### config.mk
export PLATFORM = ihp-sg13g2
export DESIGN_NAME = gray_pixel_streamer
export DESIGN_NICKNAME = d
export VERILOG_FILES = /design/src/rtl/ipu_pkg.sv /design/src/rtl/gray_pixel_streamer_unpacker.sv /design/src/rtl/gray_pixel_streamer.sv
export SDC_FILE = /design/constraint.sdc
export NUM_CORES = 1
export LEC_CHECK = 0
export BUFFER_PORTS_ARGS = -buffer_cell sg13g2_buf_1
export CORE_MARGIN = 22
export CORE_UTILIZATION = 38
export CTS_CLUSTER_DIAMETER = 120
export DETAILED_ROUTE_END_ITERATION = 10
export SETUP_SLACK_MARGIN = 0.3
export SLEW_MARGIN = 20
export SYNTH_ARGS = -nofsm -noshare
export SYNTH_HDL_FRONTEND = slang
export SYNTH_SLANG_ARGS = --single-unit
### constraint.sdc
create_clock -name clk -period 1.7 [get_ports clk]
set_clock_uncertainty 0.2 [all_clocks]
set_input_delay 0.34 -clock clk [delete_from_list [all_inputs] [get_ports clk]]
set_output_delay 0.34 -clock clk [all_outputs]
set_load 0.005 [all_outputs]
### src/rtl/ipu_pkg.sv
// ---------------------------------------------------------------------------
// ipu_pkg
// Purpose : Shared constants and FSM state encoding for the IPU grayscale
//           read-side streamer (gray_pixel_streamer) and its word unpacker.
// Contents: WORD_W, PIX_W, PIX_PER_WORD, ADDR_W, CNT_W and state_t.
// ---------------------------------------------------------------------------
package ipu_pkg;

    localparam int WORD_W       = 32;
    localparam int PIX_W        = 8;
    localparam int PIX_PER_WORD = WORD_W / PIX_W;
    localparam int ADDR_W       = 6;
    localparam int CNT_W        = 9;

    typedef enum logic [2:0] {
        ST_IDLE   = 3'd0,
        ST_FETCH  = 3'd1,
        ST_WAIT   = 3'd2,
        ST_SEND   = 3'd3,
        ST_FINISH = 3'd4
    } state_t;

endpackage

### src/rtl/gray_pixel_streamer_unpacker.sv
// ---------------------------------------------------------------------------
// gray_word_unpacker
// Purpose : Holds one fetched memory word and selects the current pixel slot.
//           Pixel 0 sits in the least significant bits of the word.
// Ports   :
//   clk        in   clock, rising edge
//   reset      in   synchronous active-high, clears word and slot
//   load       in   capture load_word, restart at slot 0
//   load_word  in   WORD_W word returned by memory
//   advance    in   move to the next slot (one pixel consumed)
//   pix        out  PIX_W pixel at the current slot
//   slot_wrap  out  current slot is the last one in the word
// ---------------------------------------------------------------------------
module gray_word_unpacker #(
    parameter int WORD_W       = ipu_pkg::WORD_W,
    parameter int PIX_W        = ipu_pkg::PIX_W,
    parameter int PIX_PER_WORD = WORD_W / PIX_W
) (
    input  logic              clk,
    input  logic              reset,
    input  logic              load,
    input  logic [WORD_W-1:0] load_word,
    input  logic              advance,
    output logic [PIX_W-1:0]  pix,
    output logic              slot_wrap
);
    import ipu_pkg::*;

    localparam int SLOT_W = (PIX_PER_WORD > 1) ? $clog2(PIX_PER_WORD) : 1;

    logic [WORD_W-1:0] word_buf;
    logic [SLOT_W-1:0] slot;

    always_ff @(posedge clk) begin
        if (reset) begin
            word_buf <= '0;
            slot     <= '0;
        end else if (load) begin
            word_buf <= load_word;
            slot     <= '0;
        end else if (advance) begin
            // explicit wrap keeps non-power-of-two word layouts correct
            if (slot_wrap) begin
                slot <= '0;
            end else begin
                slot <= slot + 1'b1;
            end
        end
    end

    assign slot_wrap = (slot == SLOT_W'(PIX_PER_WORD - 1));
    assign pix       = word_buf[slot * PIX_W +: PIX_W];

endmodule

### src/rtl/gray_pixel_streamer.sv
// ---------------------------------------------------------------------------
// gray_pixel_streamer
// Purpose : Fetches packed grayscale words (PIX_PER_WORD pixels per word)
//           from a synchronous data-memory read port and streams the pixels
//           one per valid/ready transfer, flagging the final pixel.
// Ports   :
//   clk          in   clock, rising edge
//   reset        in   synchronous active-high; aborts any run
//   start        in   1-cycle pulse, accepted only in IDLE
//   base_addr    in   first word address, sampled on accepted start
//   num_pixels   in   pixel count, sampled on accepted start
//   mem_rd_en    out  read strobe (data returns one cycle later)
//   mem_rd_addr  out  word address for the read
//   mem_rd_data  in   read data
//   pix_data     out  current pixel (0 when pix_valid is low)
//   pix_valid    out  pix_data valid
//   pix_ready    in   sink accepts
//   pix_last     out  final pixel of the run
//   busy         out  high in every state except IDLE
//   done         out  1-cycle pulse after the run completes
// ---------------------------------------------------------------------------
module gray_pixel_streamer #(
    parameter int WORD_W = ipu_pkg::WORD_W,
    parameter int PIX_W  = ipu_pkg::PIX_W,
    parameter int ADDR_W = ipu_pkg::ADDR_W,
    parameter int CNT_W  = ipu_pkg::CNT_W
) (
    input  logic              clk,
    input  logic              reset,
    input  logic              start,
    input  logic [ADDR_W-1:0] base_addr,
    input  logic [CNT_W-1:0]  num_pixels,
    output logic              mem_rd_en,
    output logic [ADDR_W-1:0] mem_rd_addr,
    input  logic [WORD_W-1:0] mem_rd_data,
    output logic [PIX_W-1:0]  pix_data,
    output logic              pix_valid,
    input  logic              pix_ready,
    output logic              pix_last,
    output logic              busy,
    output logic              done
);
    import ipu_pkg::*;

    localparam int PPW = WORD_W / PIX_W;

    state_t            state;
    logic [ADDR_W-1:0] addr;
    logic [CNT_W-1:0]  remaining;
    logic [PIX_W-1:0]  unp_pix;
    logic              slot_wrap;
    logic              xfer;
    logic              load_word;

    assign xfer      = pix_valid & pix_ready;
    // memory data is on the bus during WAIT (read issued in FETCH)
    assign load_word = (state == ST_WAIT);

    gray_word_unpacker #(
        .WORD_W       (WORD_W),
        .PIX_W        (PIX_W),
        .PIX_PER_WORD (PPW)
    ) u_unpacker (
        .clk       (clk),
        .reset     (reset),
        .load      (load_word),
        .load_word (mem_rd_data),
        .advance   (xfer),
        .pix       (unp_pix),
        .slot_wrap (slot_wrap)
    );

    always_ff @(posedge clk) begin
        if (reset) begin
            state     <= ST_IDLE;
            addr      <= '0;
            remaining <= '0;
            mem_rd_en <= 1'b0;
            pix_valid <= 1'b0;
            done      <= 1'b0;
        end else begin
            mem_rd_en <= 1'b0;
            done      <= 1'b0;
            case (state)
                ST_IDLE: begin
                    // done is visible in the first IDLE cycle; a start
                    // arriving together with it belongs to the old run
                    if (start && !done) begin
                        addr      <= base_addr;
                        remaining <= num_pixels;
                        if (num_pixels == '0) begin
                            state <= ST_FINISH;
                        end else begin
                            state     <= ST_FETCH;
                            mem_rd_en <= 1'b1;
                        end
                    end
                end
                ST_FETCH: begin
                    state <= ST_WAIT;
                end
                ST_WAIT: begin
                    state     <= ST_SEND;
                    pix_valid <= 1'b1;
                end
                ST_SEND: begin
                    if (xfer) begin
                        remaining <= remaining - 1'b1;
                        if (remaining == CNT_W'(1)) begin
                            pix_valid <= 1'b0;
                            state     <= ST_FINISH;
                        end else if (slot_wrap) begin
                            // address wraps modulo 2^ADDR_W by width
                            pix_valid <= 1'b0;
                            addr      <= addr + 1'b1;
                            mem_rd_en <= 1'b1;
                            state     <= ST_FETCH;
                        end
                    end
                end
                ST_FINISH: begin
                    done  <= 1'b1;
                    state <= ST_IDLE;
                end
                default: begin
                    state <= ST_IDLE;
                end
            endcase
        end
    end

    assign mem_rd_addr = addr;
    assign busy        = (state != ST_IDLE);
    assign pix_data    = pix_valid ? unp_pix : '0;
    assign pix_last    = pix_valid & (remaining == CNT_W'(1));

endmodule

==> out/results.tsv, run 1 <==
stage	metric	value	unit
run_status	outcome	completed	
placed_design	dpl.hpwl	9100	um
routing	final_antenna_net_count	0	
routing	dr_wl_metal4	333	um
job	maxCapViolCount	0	
sta	setup_tns	0	ns
final_layout	multi_input_area	0.00256	mm^2
final_layout	fin_nets	571	
final_layout	final_cell_area	0.00700	mm^2
placed_design	dpl_worst_slack	0.117	ns
routing	via_per_inst	5.53	
critical_path	cp.arrival	0.96	ns
global_routing	grt_pass1_vias	3035	
final_layout	nFillCells	852	
critical_path	crit_type	reg -> out	
clocking	cts_sinks	55	
critical_path	crit_path_start_kind	flip-flop	
pwr	power_leakage	466	nW
floorplan	die_w	164	um
final_layout	drive_above_1_share	10.6	%
floorplan	die_y	164	um
routing	drc_errors	0	
routing	route.vias.total	2872	
global_routing	grt_pass1_wl	18800	um
final_layout	area_delta_synth_final	27.3	%
sta	timing.hold.ws	0.0702	ns
yosys	synth_seq_cells	55	
critical_path	worstPathCellList	or4_1, nor3_2, and2_1, buf_2	
yosys	yosys-top-cells-area	dfrbpq_1 49%, nand2_1 9.6%, a21oi_1 8.2%	
pwr	p_per_area	420	mW/mm^2
clocking	clockBufferDepth	2	
critical_path	timing.critical_path.buf_inv	1	
yosys	syn_inst	341	
final_layout	fin_util	49.8	%
floorplan	dieArea	0.0270	mm^2
routing	dr.pass1.iters	4	
global_routing	grt_antenna_before_repair	0	
final_layout	instances_no_fill	519	
sta	slew_violations	0	
routing	drt-initial-drc-count	169	
sta	drv_fanout	0	
floorplan	taps	0	
clocking	cts-buffers-inserted	9	
clocking	clk_latency	0.24	ns
routing	metal3WireLength	5520	um
critical_path	cp_slowest_cell	or4_1	
yosys	postSynthAreaPerCell	16.1	um^2
sta	period_share	88.2	%
global_routing	grt.overflow.total	0	
routing	wl_per_cell	23.3	um
sta	min_period	1.50	ns
clocking	cts_tree	done	
floorplan	core	0.0141	mm^2
routing	drt-metal2-wl	6200	um
pwr	peakVddDrop	4630	uV
sta	setup_slack	0.200	ns
final_layout	antenna_cells	0	
placed_design	place_area	0.00644	mm^2
clocking	clkTransAtPathRegs	0.05	ns
clocking	cts_root_buf	buf_4	
placed_design	gp_congestion	0.528	
yosys	synth_seq_area_share	49.0	%
floorplan	rows	31	
global_routing	grt_max_degree	9	
sta	hold_violations	0	
critical_path	cp-end-kind	primary output	
yosys	syn_area	0.00550	mm^2
critical_path	cp_max_fo	2	
sta	worstMarginPinSlew	0.284	ns
critical_path	cp_top_family	simple AND/OR/NAND/NOR gates	
floorplan	start_util	39.1	%
clocking	cts_hold_buf	0	
yosys	netlist.area_leader.share	49.0	%
pwr	p_total	2.94	mW
placed_design	placedCellCount	476	
floorplan	io_pins	70	
final_layout	seq_area	0.00271	mm^2
min_path	min_path_type	in -> reg	
sta	setup-violations-final	0	
yosys	yosysWarnings	1	
placed_design	port_buffers	69	
yosys	yosysTopAreaCell	dfrbpq_1	
sta	rsz0062_at_grt	yes	
critical_path	critPathMaxStageDelay	0.23	ns
sta	max_freq	667	MHz
critical_path	cp.required	1.16	ns
routing	routed_wl	12100	um
clocking	htree_num_levels	3	
sta	relSlewSlack	88.7	%
yosys	ys_types	34	
global_routing	grt_use_total	6.24	%
yosys	ys.flop_type	dfrbpq_1	
==> logic make-up (layout without fill, tap and decap cells) <==
logic type	after synthesis	in the layout	share of synthesized area [%]
simple gates	155	155	23.7
compound gates	85	85	15.2
flops	55	55	49.0
buf+inv	31	155	4.69
mux	11	11	6.53
xor+xnor	3	3	0.792
other cells	1	55	0.132
==> area by class of cell <==
| class | count | share of cell area [%] |
|---|---|---|
| sequential | 55 | 38.7 |
| clock buffer | 9 | 1.87 |
| clock inverter | 1 | 0.0777 |
| timing repair buffer | 138 | 16.5 |
| inverter | 7 | 0.570 |
| tie | 55 | 5.70 |
| multi-input combinational | 254 | 36.6 |
==> synthesized netlist by cell type, drive strengths merged (3+ instances only) <==
cell	count
a22oi	5
a221oi	7
a21o	3
o21ai	19
nand2b	7
a21oi	51
nand3	4
nor2	16
buf	24
mux2	3
mux4	8
nand2	73
inv	7
dfrbpq	55
and2	19
nor2b	3
nor4	5
or2	6
nand3b	3
nor3	15
==> cells in the final DEF, fill, tap and decap left out, types with 3 or more instances in the layout <==
cell and count:
buf_1 113, nand2_1 73, tiehi 55, a21oi_1 49
dfrbpq_1 46, buf_2 20, o21ai_1 19, and2_1 18
nor2_1 15, nor3_1 13, buf_4 10, dfrbpq_2 9
mux4_1 8, nand2b_1 7, inv_1 7, a221oi_1 7
a22oi_1 5, nor4_1 4, nand3_1 4, or2_1 4
a21o_1 3, nand3b_1 3, mux2_1 3
==> state kept, by name, indices dropped and copies added, names as in the netlist <==
name                 flops
u_unpacker.word_buf     32
done                     1
pix_valid                1
u_unpacker.slot          2
remaining                9
state                    3
mem_rd_addr              6
mem_rd_en                1
==> worst min-delay path, stage by stage <==
cell	delay, ns
buf_1	0.05
nand2_1	0.03
a21oi_1	0.05
==> routing by layer <==
| layer | GRT usage, % | up-vias | part of all wire, % |
|---|---|---|---|
| Metal2 | 15.4 | 1280 | 51 |
| Metal5 | 0 | - | 0.13 |
| Metal3 | 10.1 | 56 | 46 |
| Metal4 | 0 | 5 | 2.8 |
| Metal1 | - | 1531 | - |
==> power breakdown <==
part	internal [mW]	switching, mW
combinational	0.232	0.278
clock	0.197	0.272
sequential	1.90	0.0582
total	2.33	0.608
==> path summary, 6_finish.rpt <==
kind / slack (ns) / end / from / cells after the start
setup / recovery: 0.20 / pix_last / remaining[6]$_SDFFE_PP0P_ / 4
hold / removal: 0.07 / u_unpacker.word_buf[13]$_SDFFE_PP0P_ / mem_rd_data[13] / 3
setup reg to reg: 0.25 / mem_rd_en$_SDFF_PP0_ / u_unpacker.slot[0]$_SDFFE_PP0P_ / 8
hold reg to reg: 0.10 / u_unpacker.word_buf[9]$_SDFFE_PP0P_ / u_unpacker.word_buf[9]$_SDFFE_PP0P_ / 2
==> what timing repair did <==
action	CTS	global route
setup buffers	16	17
gates resized for setup	26	11
endpoints found under the setup margin	26	26
hold endpoints to repair	0	0
pin swaps	7	5
Note: power is estimated with default switching activity, not from simulation.
==> inputs of run 2 (changes only) <==
SYNTH_HIERARCHICAL = 1   (was unset)
==> out/results.tsv, run 2 <==
stage	metric	value	unit
yosys	yosysTopAreaCell	dfrbpq_1	
sta	rsz0062_at_grt	yes	
min_path	hold_path_depth	3	
critical_path	cp.required	1.16	ns
yosys	synth_seq_area_share	46.4	%
sta	min_period	1.52	ns
yosys	synth_most_common_cell	dfrbpq_1	
placed_design	placedCellCount	483	
final_layout	final_cell_mix	108 x buf_1, 55 x tiehi, 48 x dfrbpq_1	
sta	hold_violations	0	
pwr	p_per_area	412	mW/mm^2
final_layout	antenna_cells	0	
yosys	synth_seq_cells	55	
pwr	power_leakage	505	nW
global_routing	grt.overflow.total	0	
clocking	clockBufferDepth	2	
global_routing	grt_use_total	5.80	%
routing	final_antenna_net_count	0	
clocking	cts-buffers-inserted	9	
yosys	yosys-top-cells-area	dfrbpq_1 46%, a21oi_1 6.7%, nand2b_1 6.3%	
critical_path	cp.arrival	0.98	ns
min_path	min_path_type	in -> reg	
final_layout	largest_reg_flops	32	
pwr	peakVddDrop	6850	uV
final_layout	largest-register	u_unpacker/word_buf	
critical_path	rr_worst_depth	8	
yosys	ys_types	36	
run_status	outcome	completed	
placed_design	dpl.hpwl	9160	um
critical_path	crit_path_start_kind	flip-flop	
yosys	netlist_top_cells_count	55 x dfrbpq_1, 49 x nand2_1, 43 x a21oi_1, 40 x nand2b_1, 21 x o21ai_1	
routing	dr.pass1.iters	4	
clocking	cts_sinks	55	
clocking	htree_num_levels	3	
floorplan	io_pins	70	
sta	setup-violations-final	0	
critical_path	crit_type	reg -> out	
pwr	p_comb_share	17.7	%
routing	drc_errors	0	
placed_design	port_buffers	69	
clocking	clk_latency	0.24	ns
routing	routed_wl	12100	um
floorplan	dieArea	0.0281	mm^2
yosys	netlist.area_leader.share	46.4	%
routing	via_per_inst	5.43	
floorplan	core	0.0149	mm^2
floorplan	die_y	168	um
final_layout	layout_commonest_cell	buf_1	
pwr	p_int	2.39	mW
floorplan	die_w	168	um
yosys	syn_area	0.00581	mm^2
global_routing	grt_pass1_wl	18600	um
pwr	switching_power	0.584	mW
sta	setup_slack	0.179	ns
clocking	clkTransAtPathRegs	0.06	ns
sta	slew_violations	0	
yosys	syn_inst	347	
clocking	cts_root_buf	buf_4	
critical_path	cp_max_fo	2	
yosys	ys.flop_type	dfrbpq_1	
placed_design	gp_congestion	0.529	
yosys	yosysWarnings	4	
sta	relSlewSlack	89.8	%
placed_design	dpl_worst_slack	0.157	ns
final_layout	fin_nets	575	
floorplan	start_util	38.9	%
sta	period_share	89.4	%
sta	drv_fanout	0	
sta	setup_tns	0	ns
routing	drt-initial-drc-count	142	
pwr	netSwitchingFraction	19.6	%
yosys	postSynthAreaPerCell	16.7	um^2
final_layout	instances_no_fill	529	
final_layout	area_delta_synth_final	24.2	%
final_layout	seq_area	0.00271	mm^2
pwr	seq_power_share	64.8	%
floorplan	rows	32	
final_layout	drive_above_1_share	13.4	%
pwr	p_clk_share	17.5	%
global_routing	grt_max_degree	9	
job	maxCapViolCount	0	
final_layout	nFillCells	921	
clocking	cts_hold_buf	0	
critical_path	cp-end-kind	primary output	
global_routing	grt_antenna_before_repair	0	
global_routing	grt_pass1_vias	2970	
critical_path	ff2ff_setup_slack	0.21	ns
sta	max_freq	658	MHz
floorplan	taps	0	
clocking	cts_tree	done	
sta	worstMarginPinSlew	0.256	ns
routing	wl_per_cell	22.8	um
routing	route.vias.total	2875	
final_layout	multi_input_area	0.00266	mm^2
-- run 2: cell count changes in the layout (fill, tap and decap cells not counted), sizes merged, moves of 3 or more --
| cell | previous run | this run |
|---|---|---|
| nand2b | 7 | 40 |
| nand2 | 73 | 49 |
| nor3 | 15 | 9 |
| a221oi | 7 | 2 |
| buf | 147 | 152 |
| inv | 8 | 12 |
| a21o | 3 | 6 |
| or2 | 6 | 3 |
-- run 2: area by class of cell --
| class | count | area share, % |
|---|---|---|
| Timing Repair Buffer | 137 | 16.7 |
| Tie cell | 55 | 5.53 |
| Sequential cell | 55 | 37.5 |
| Clock inverter | 1 | 0.0755 |
| Clock buffer | 15 | 2.42 |
| Inverter | 11 | 0.855 |
| Multi-Input combinational cell | 255 | 36.9 |
-- run 2: critical path, stage by stage (launching register included) --
cell,delay [ns]
dfrbpq_2,0.20
nor4_2,0.16
and4_2,0.21
and2_1,0.09
buf_2,0.07
-- run 2: stage by stage --
step / utilization (%) / total power, mW / instance area [um^2] / hold slack [ns]
global placement: 44.1 / 2.37 / 6580 / 0.0923
floorplan: - / 2.30 / 6190 / 0.0790
CTS: 46.6 / 2.93 / 6950 / 0.0511
detailed placement: 44.1 / 2.38 / 6590 / 0.0976
global route: 48.3 / 3.10 / 7210 / 0.0422
finish: 48.3 / 2.97 / 7210 / 0.0665
-- run 2: metal layers --
metal / wire length [um] / track usage (%) / vias to the layer above
Metal1: - / - / 1546
Metal2: 6370 / 14.6 / 1261
Metal3: 5300 / 9.17 / 68
Metal4: 408 / 0.0806 / 0
Metal5: 0 / 0 / -
-- run 2: power groups by stage --
stage / registers (mW) / clock network, mW / logic, mW
2_1_floorplan: 1.94 / 0 / 0.363
3_3_place_gp: 1.95 / 0 / 0.419
3_5_place_dp: 1.96 / 0 / 0.427
4_1_cts: 1.93 / 0.544 / 0.462
5_1_grt: 1.93 / 0.586 / 0.580
6_report: 1.93 / 0.521 / 0.526
-- run 2: path summary, 6_finish.rpt --
kind,start,to
worst max-delay path,remaining[6]$_SDFFE_PP0P_,pix_last
worst min-delay path,mem_rd_data[29],u_unpacker/word_buf[29]$_SDFFE_PP0P_
worst max register to register,u_unpacker/slot[0]$_SDFFE_PP0P_,mem_rd_addr[0]$_SDFFE_PP0P_
worst min register to register,u_unpacker/word_buf[3]$_SDFFE_PP0P_,u_unpacker/word_buf[3]$_SDFFE_PP0P_
-- run 2: logic make-up (layout without fill, tap and decap cells) --
| family | after synthesis | after routing | synth area share [%] |
|---|---|---|---|
| and+or+nand+nor | 158 | 158 | 23.9 |
| AOI/OAI and AO/OA | 82 | 82 | 14.1 |
| DFF | 55 | 55 | 46.4 |
| buffers and inverters | 35 | 164 | 8.16 |
| muxes | 12 | 12 | 6.50 |
| xor gates and xnor gates | 3 | 3 | 0.750 |
| other | 2 | 55 | 0.250 |
-- run 2: timing repair --
item                                    4_1_cts  5_1_grt
setup buffers                                15       15
resized for setup                            25       31
endpoints found under the setup margin       40       48
pin swaps                                     3       12
==> inputs of run 3 (changes only) <==
BUFFER_PORTS_ARGS = unset   (was -buffer_cell sg13g2_buf_1)
CTS_BUF_LIST = sg13g2_buf_2 sg13g2_buf_4 sg13g2_buf_8   (was unset)
DONT_BUFFER_PORTS = 1   (was unset)
PLACE_DENSITY = 0.54   (was unset)
==> out/results.tsv, run 3 (synthesis results as in run 2) <==
stage	metric	value	unit
placed_design	dpl_worst_slack	0.125	ns
final_layout	seq_area	0.00271	mm^2
final_layout	largest-register	u_unpacker/word_buf	
routing	wl_per_cell	25.3	um
pwr	switching_power	0.587	mW
clocking	cts-buffers-inserted	9	
final_layout	multi_input_area	0.00273	mm^2
critical_path	timing.critical_path.buf_inv	8	
placed_design	place_area	0.00602	mm^2
critical_path	cp.arrival	1.56	ns
critical_path	crit_type	reg -> reg	
final_layout	fin_util	47.4	%
run_status	outcome	finished, violations left	
routing	drt-initial-drc-count	119	
global_routing	grt_use_total	5.72	%
final_layout	nFillCells	898	
floorplan	io_pins	70	
final_layout	final_cell_area	0.00708	mm^2
clocking	clkTransAtPathRegs	0.06	ns
critical_path	worstPathCellList	nor4_2, buf_1, buf_1, buf_1, buf_1, buf_1, buf_1, buf_2, a21o_1, nand3_1, buf_2, a22oi_1, nor2_1	
sta	period_share	95.8	%
final_layout	largest_reg_flops	32	
placed_design	gp_congestion	0.507	
clocking	cts_tree	done	
routing	drc_errors	0	
pwr	p_clk_share	18.9	%
global_routing	grt_antenna_before_repair	0	
critical_path	cp-end-kind	flip-flop	
routing	routed_wl	12100	um
final_layout	fin_nets	522	
pwr	p_int	2.42	mW
run_status	violations	negative hold slack	
routing	dr.pass1.iters	4	
routing	via_per_inst	5.64	
min_path	min_path_type	in -> reg	
routing	drt-metal2-wl	6690	um
routing	route.vias.total	2684	
clocking	clockBufferDepth	2	
sta	timing.hold.ws	-0.0519	ns
sta	relSlewSlack	91.7	%
critical_path	cp.required	1.63	ns
placed_design	dpl.hpwl	8550	um
routing	top_layer	Metal4	
floorplan	core	0.0149	mm^2
sta	worstMarginPinSlew	0.208	ns
sta	setup_slack	0.0708	ns
pwr	p_per_area	425	mW/mm^2
global_routing	grt_pass1_wl	18000	um
final_layout	final_cell_mix	55 x tiehi, 47 x dfrbpq_1, 44 x nand2_1	
clocking	cts_hold_buf	15	
pwr	p_comb_share	17.0	%
critical_path	cp_slowest_cell	dfrbpq_2	
sta	setup-violations-final	0	
critical_path	critPathMaxStageDelay	0.20	ns
final_layout	antenna_cells	0	
final_layout	layout_commonest_cell	tiehi	
pwr	netSwitchingFraction	19.5	%
global_routing	grt_pass1_vias	2674	
placed_design	port_buffers	0	
pwr	power_leakage	524	nW
routing	dr_wl_metal4	280	um
floorplan	die_y	168	um
routing	metal3WireLength	5080	um
routing	final_antenna_net_count	0	
floorplan	die_w	168	um
floorplan	taps	0	
sta	min_period	1.63	ns
floorplan	start_util	38.9	%
pwr	seq_power_share	64.1	%
job	maxCapViolCount	0	
pwr	peakVddDrop	5870	uV
final_layout	drive_above_1_share	17.4	%
sta	max_freq	614	MHz
clocking	cts_root_buf	buf_4	
sta	setup_tns	0	ns
sta	slew_violations	0	
clocking	cts_sinks	55	
critical_path	critPathMostFrequentCell	buf_1	
final_layout	area_delta_synth_final	21.9	%
clocking	clk_latency	0.24	ns
critical_path	crit_path_start_kind	flip-flop	
global_routing	grt.overflow.total	0	
critical_path	cp_top_family	buffers and inverters	
clocking	htree_num_levels	3	
sta	rsz0062_at_grt	yes	
floorplan	rows	32	
floorplan	dieArea	0.0281	mm^2
sta	hold_violations	51	
critical_path	cp_max_fo	3	
sta	drv_fanout	0	
global_routing	grt_max_degree	57	
## run 3: cell type report
type,instances,area share [%]
inverter,11,0.923
clock buffer,15,2.61
clock inverter,1,0.0769
multi-input combinational,255,38.6
sequential,55,38.3
timing repair buffer,84,13.9
tie,55,5.64
## run 3: metal layers
metal	vias to the layer above	global-route usage (%)
Metal1	1431	-
Metal2	1206	14.7
Metal3	47	8.83
Metal4	0	0
Metal5	-	0
## run 3: repair_timing
| item | 4_1_cts | 5_1_grt |
|---|---|---|
| setup buffers | 26 | 13 |
| endpoints found under the hold margin | 48 | 49 |
| pin swaps | 8 | 14 |
| gates resized for setup | 32 | 36 |
| setup endpoints to repair | 31 | 32 |
## run 3: metrics by stage
stage          hold WS (ns)  total power [mW]  std cells
2_1_floorplan        0.0790              2.30        400
3_3_place_gp         0.0907              2.32        406
3_5_place_dp         0.0956              2.32        406
4_1_cts             -0.0277              2.96        463
5_1_grt             -0.0535              3.14        476
6_report            -0.0519              3.01        476
## run 3: final timing paths
| check | cells past startpoint | endpoint | slack, ns | startpoint |
|---|---|---|---|---|
| worst min register to register | 2 | u_unpacker/word_buf[2]$_SDFFE_PP0P_ | 0.11 | u_unpacker/word_buf[2]$_SDFFE_PP0P_ |
| worst min-delay path | 1 | u_unpacker/word_buf[23]$_SDFFE_PP0P_ | -0.05 | reset |
| worst max register to register | 13 | remaining[8]$_SDFFE_PP0P_ | 0.07 | remaining[5]$_SDFFE_PP0P_ |
| worst max-delay path | 13 | remaining[8]$_SDFFE_PP0P_ | 0.07 | remaining[5]$_SDFFE_PP0P_ |
## run 3: power groups by stage
stage | Sequential, mW | Clock [mW] | Combinational, mW
2_1_floorplan | 1.94 | 0 | 0.363
3_3_place_gp | 1.95 | 0 | 0.365
3_5_place_dp | 1.96 | 0 | 0.366
4_1_cts | 1.93 | 0.594 | 0.439
5_1_grt | 1.93 | 0.642 | 0.562
6_report | 1.93 | 0.568 | 0.511
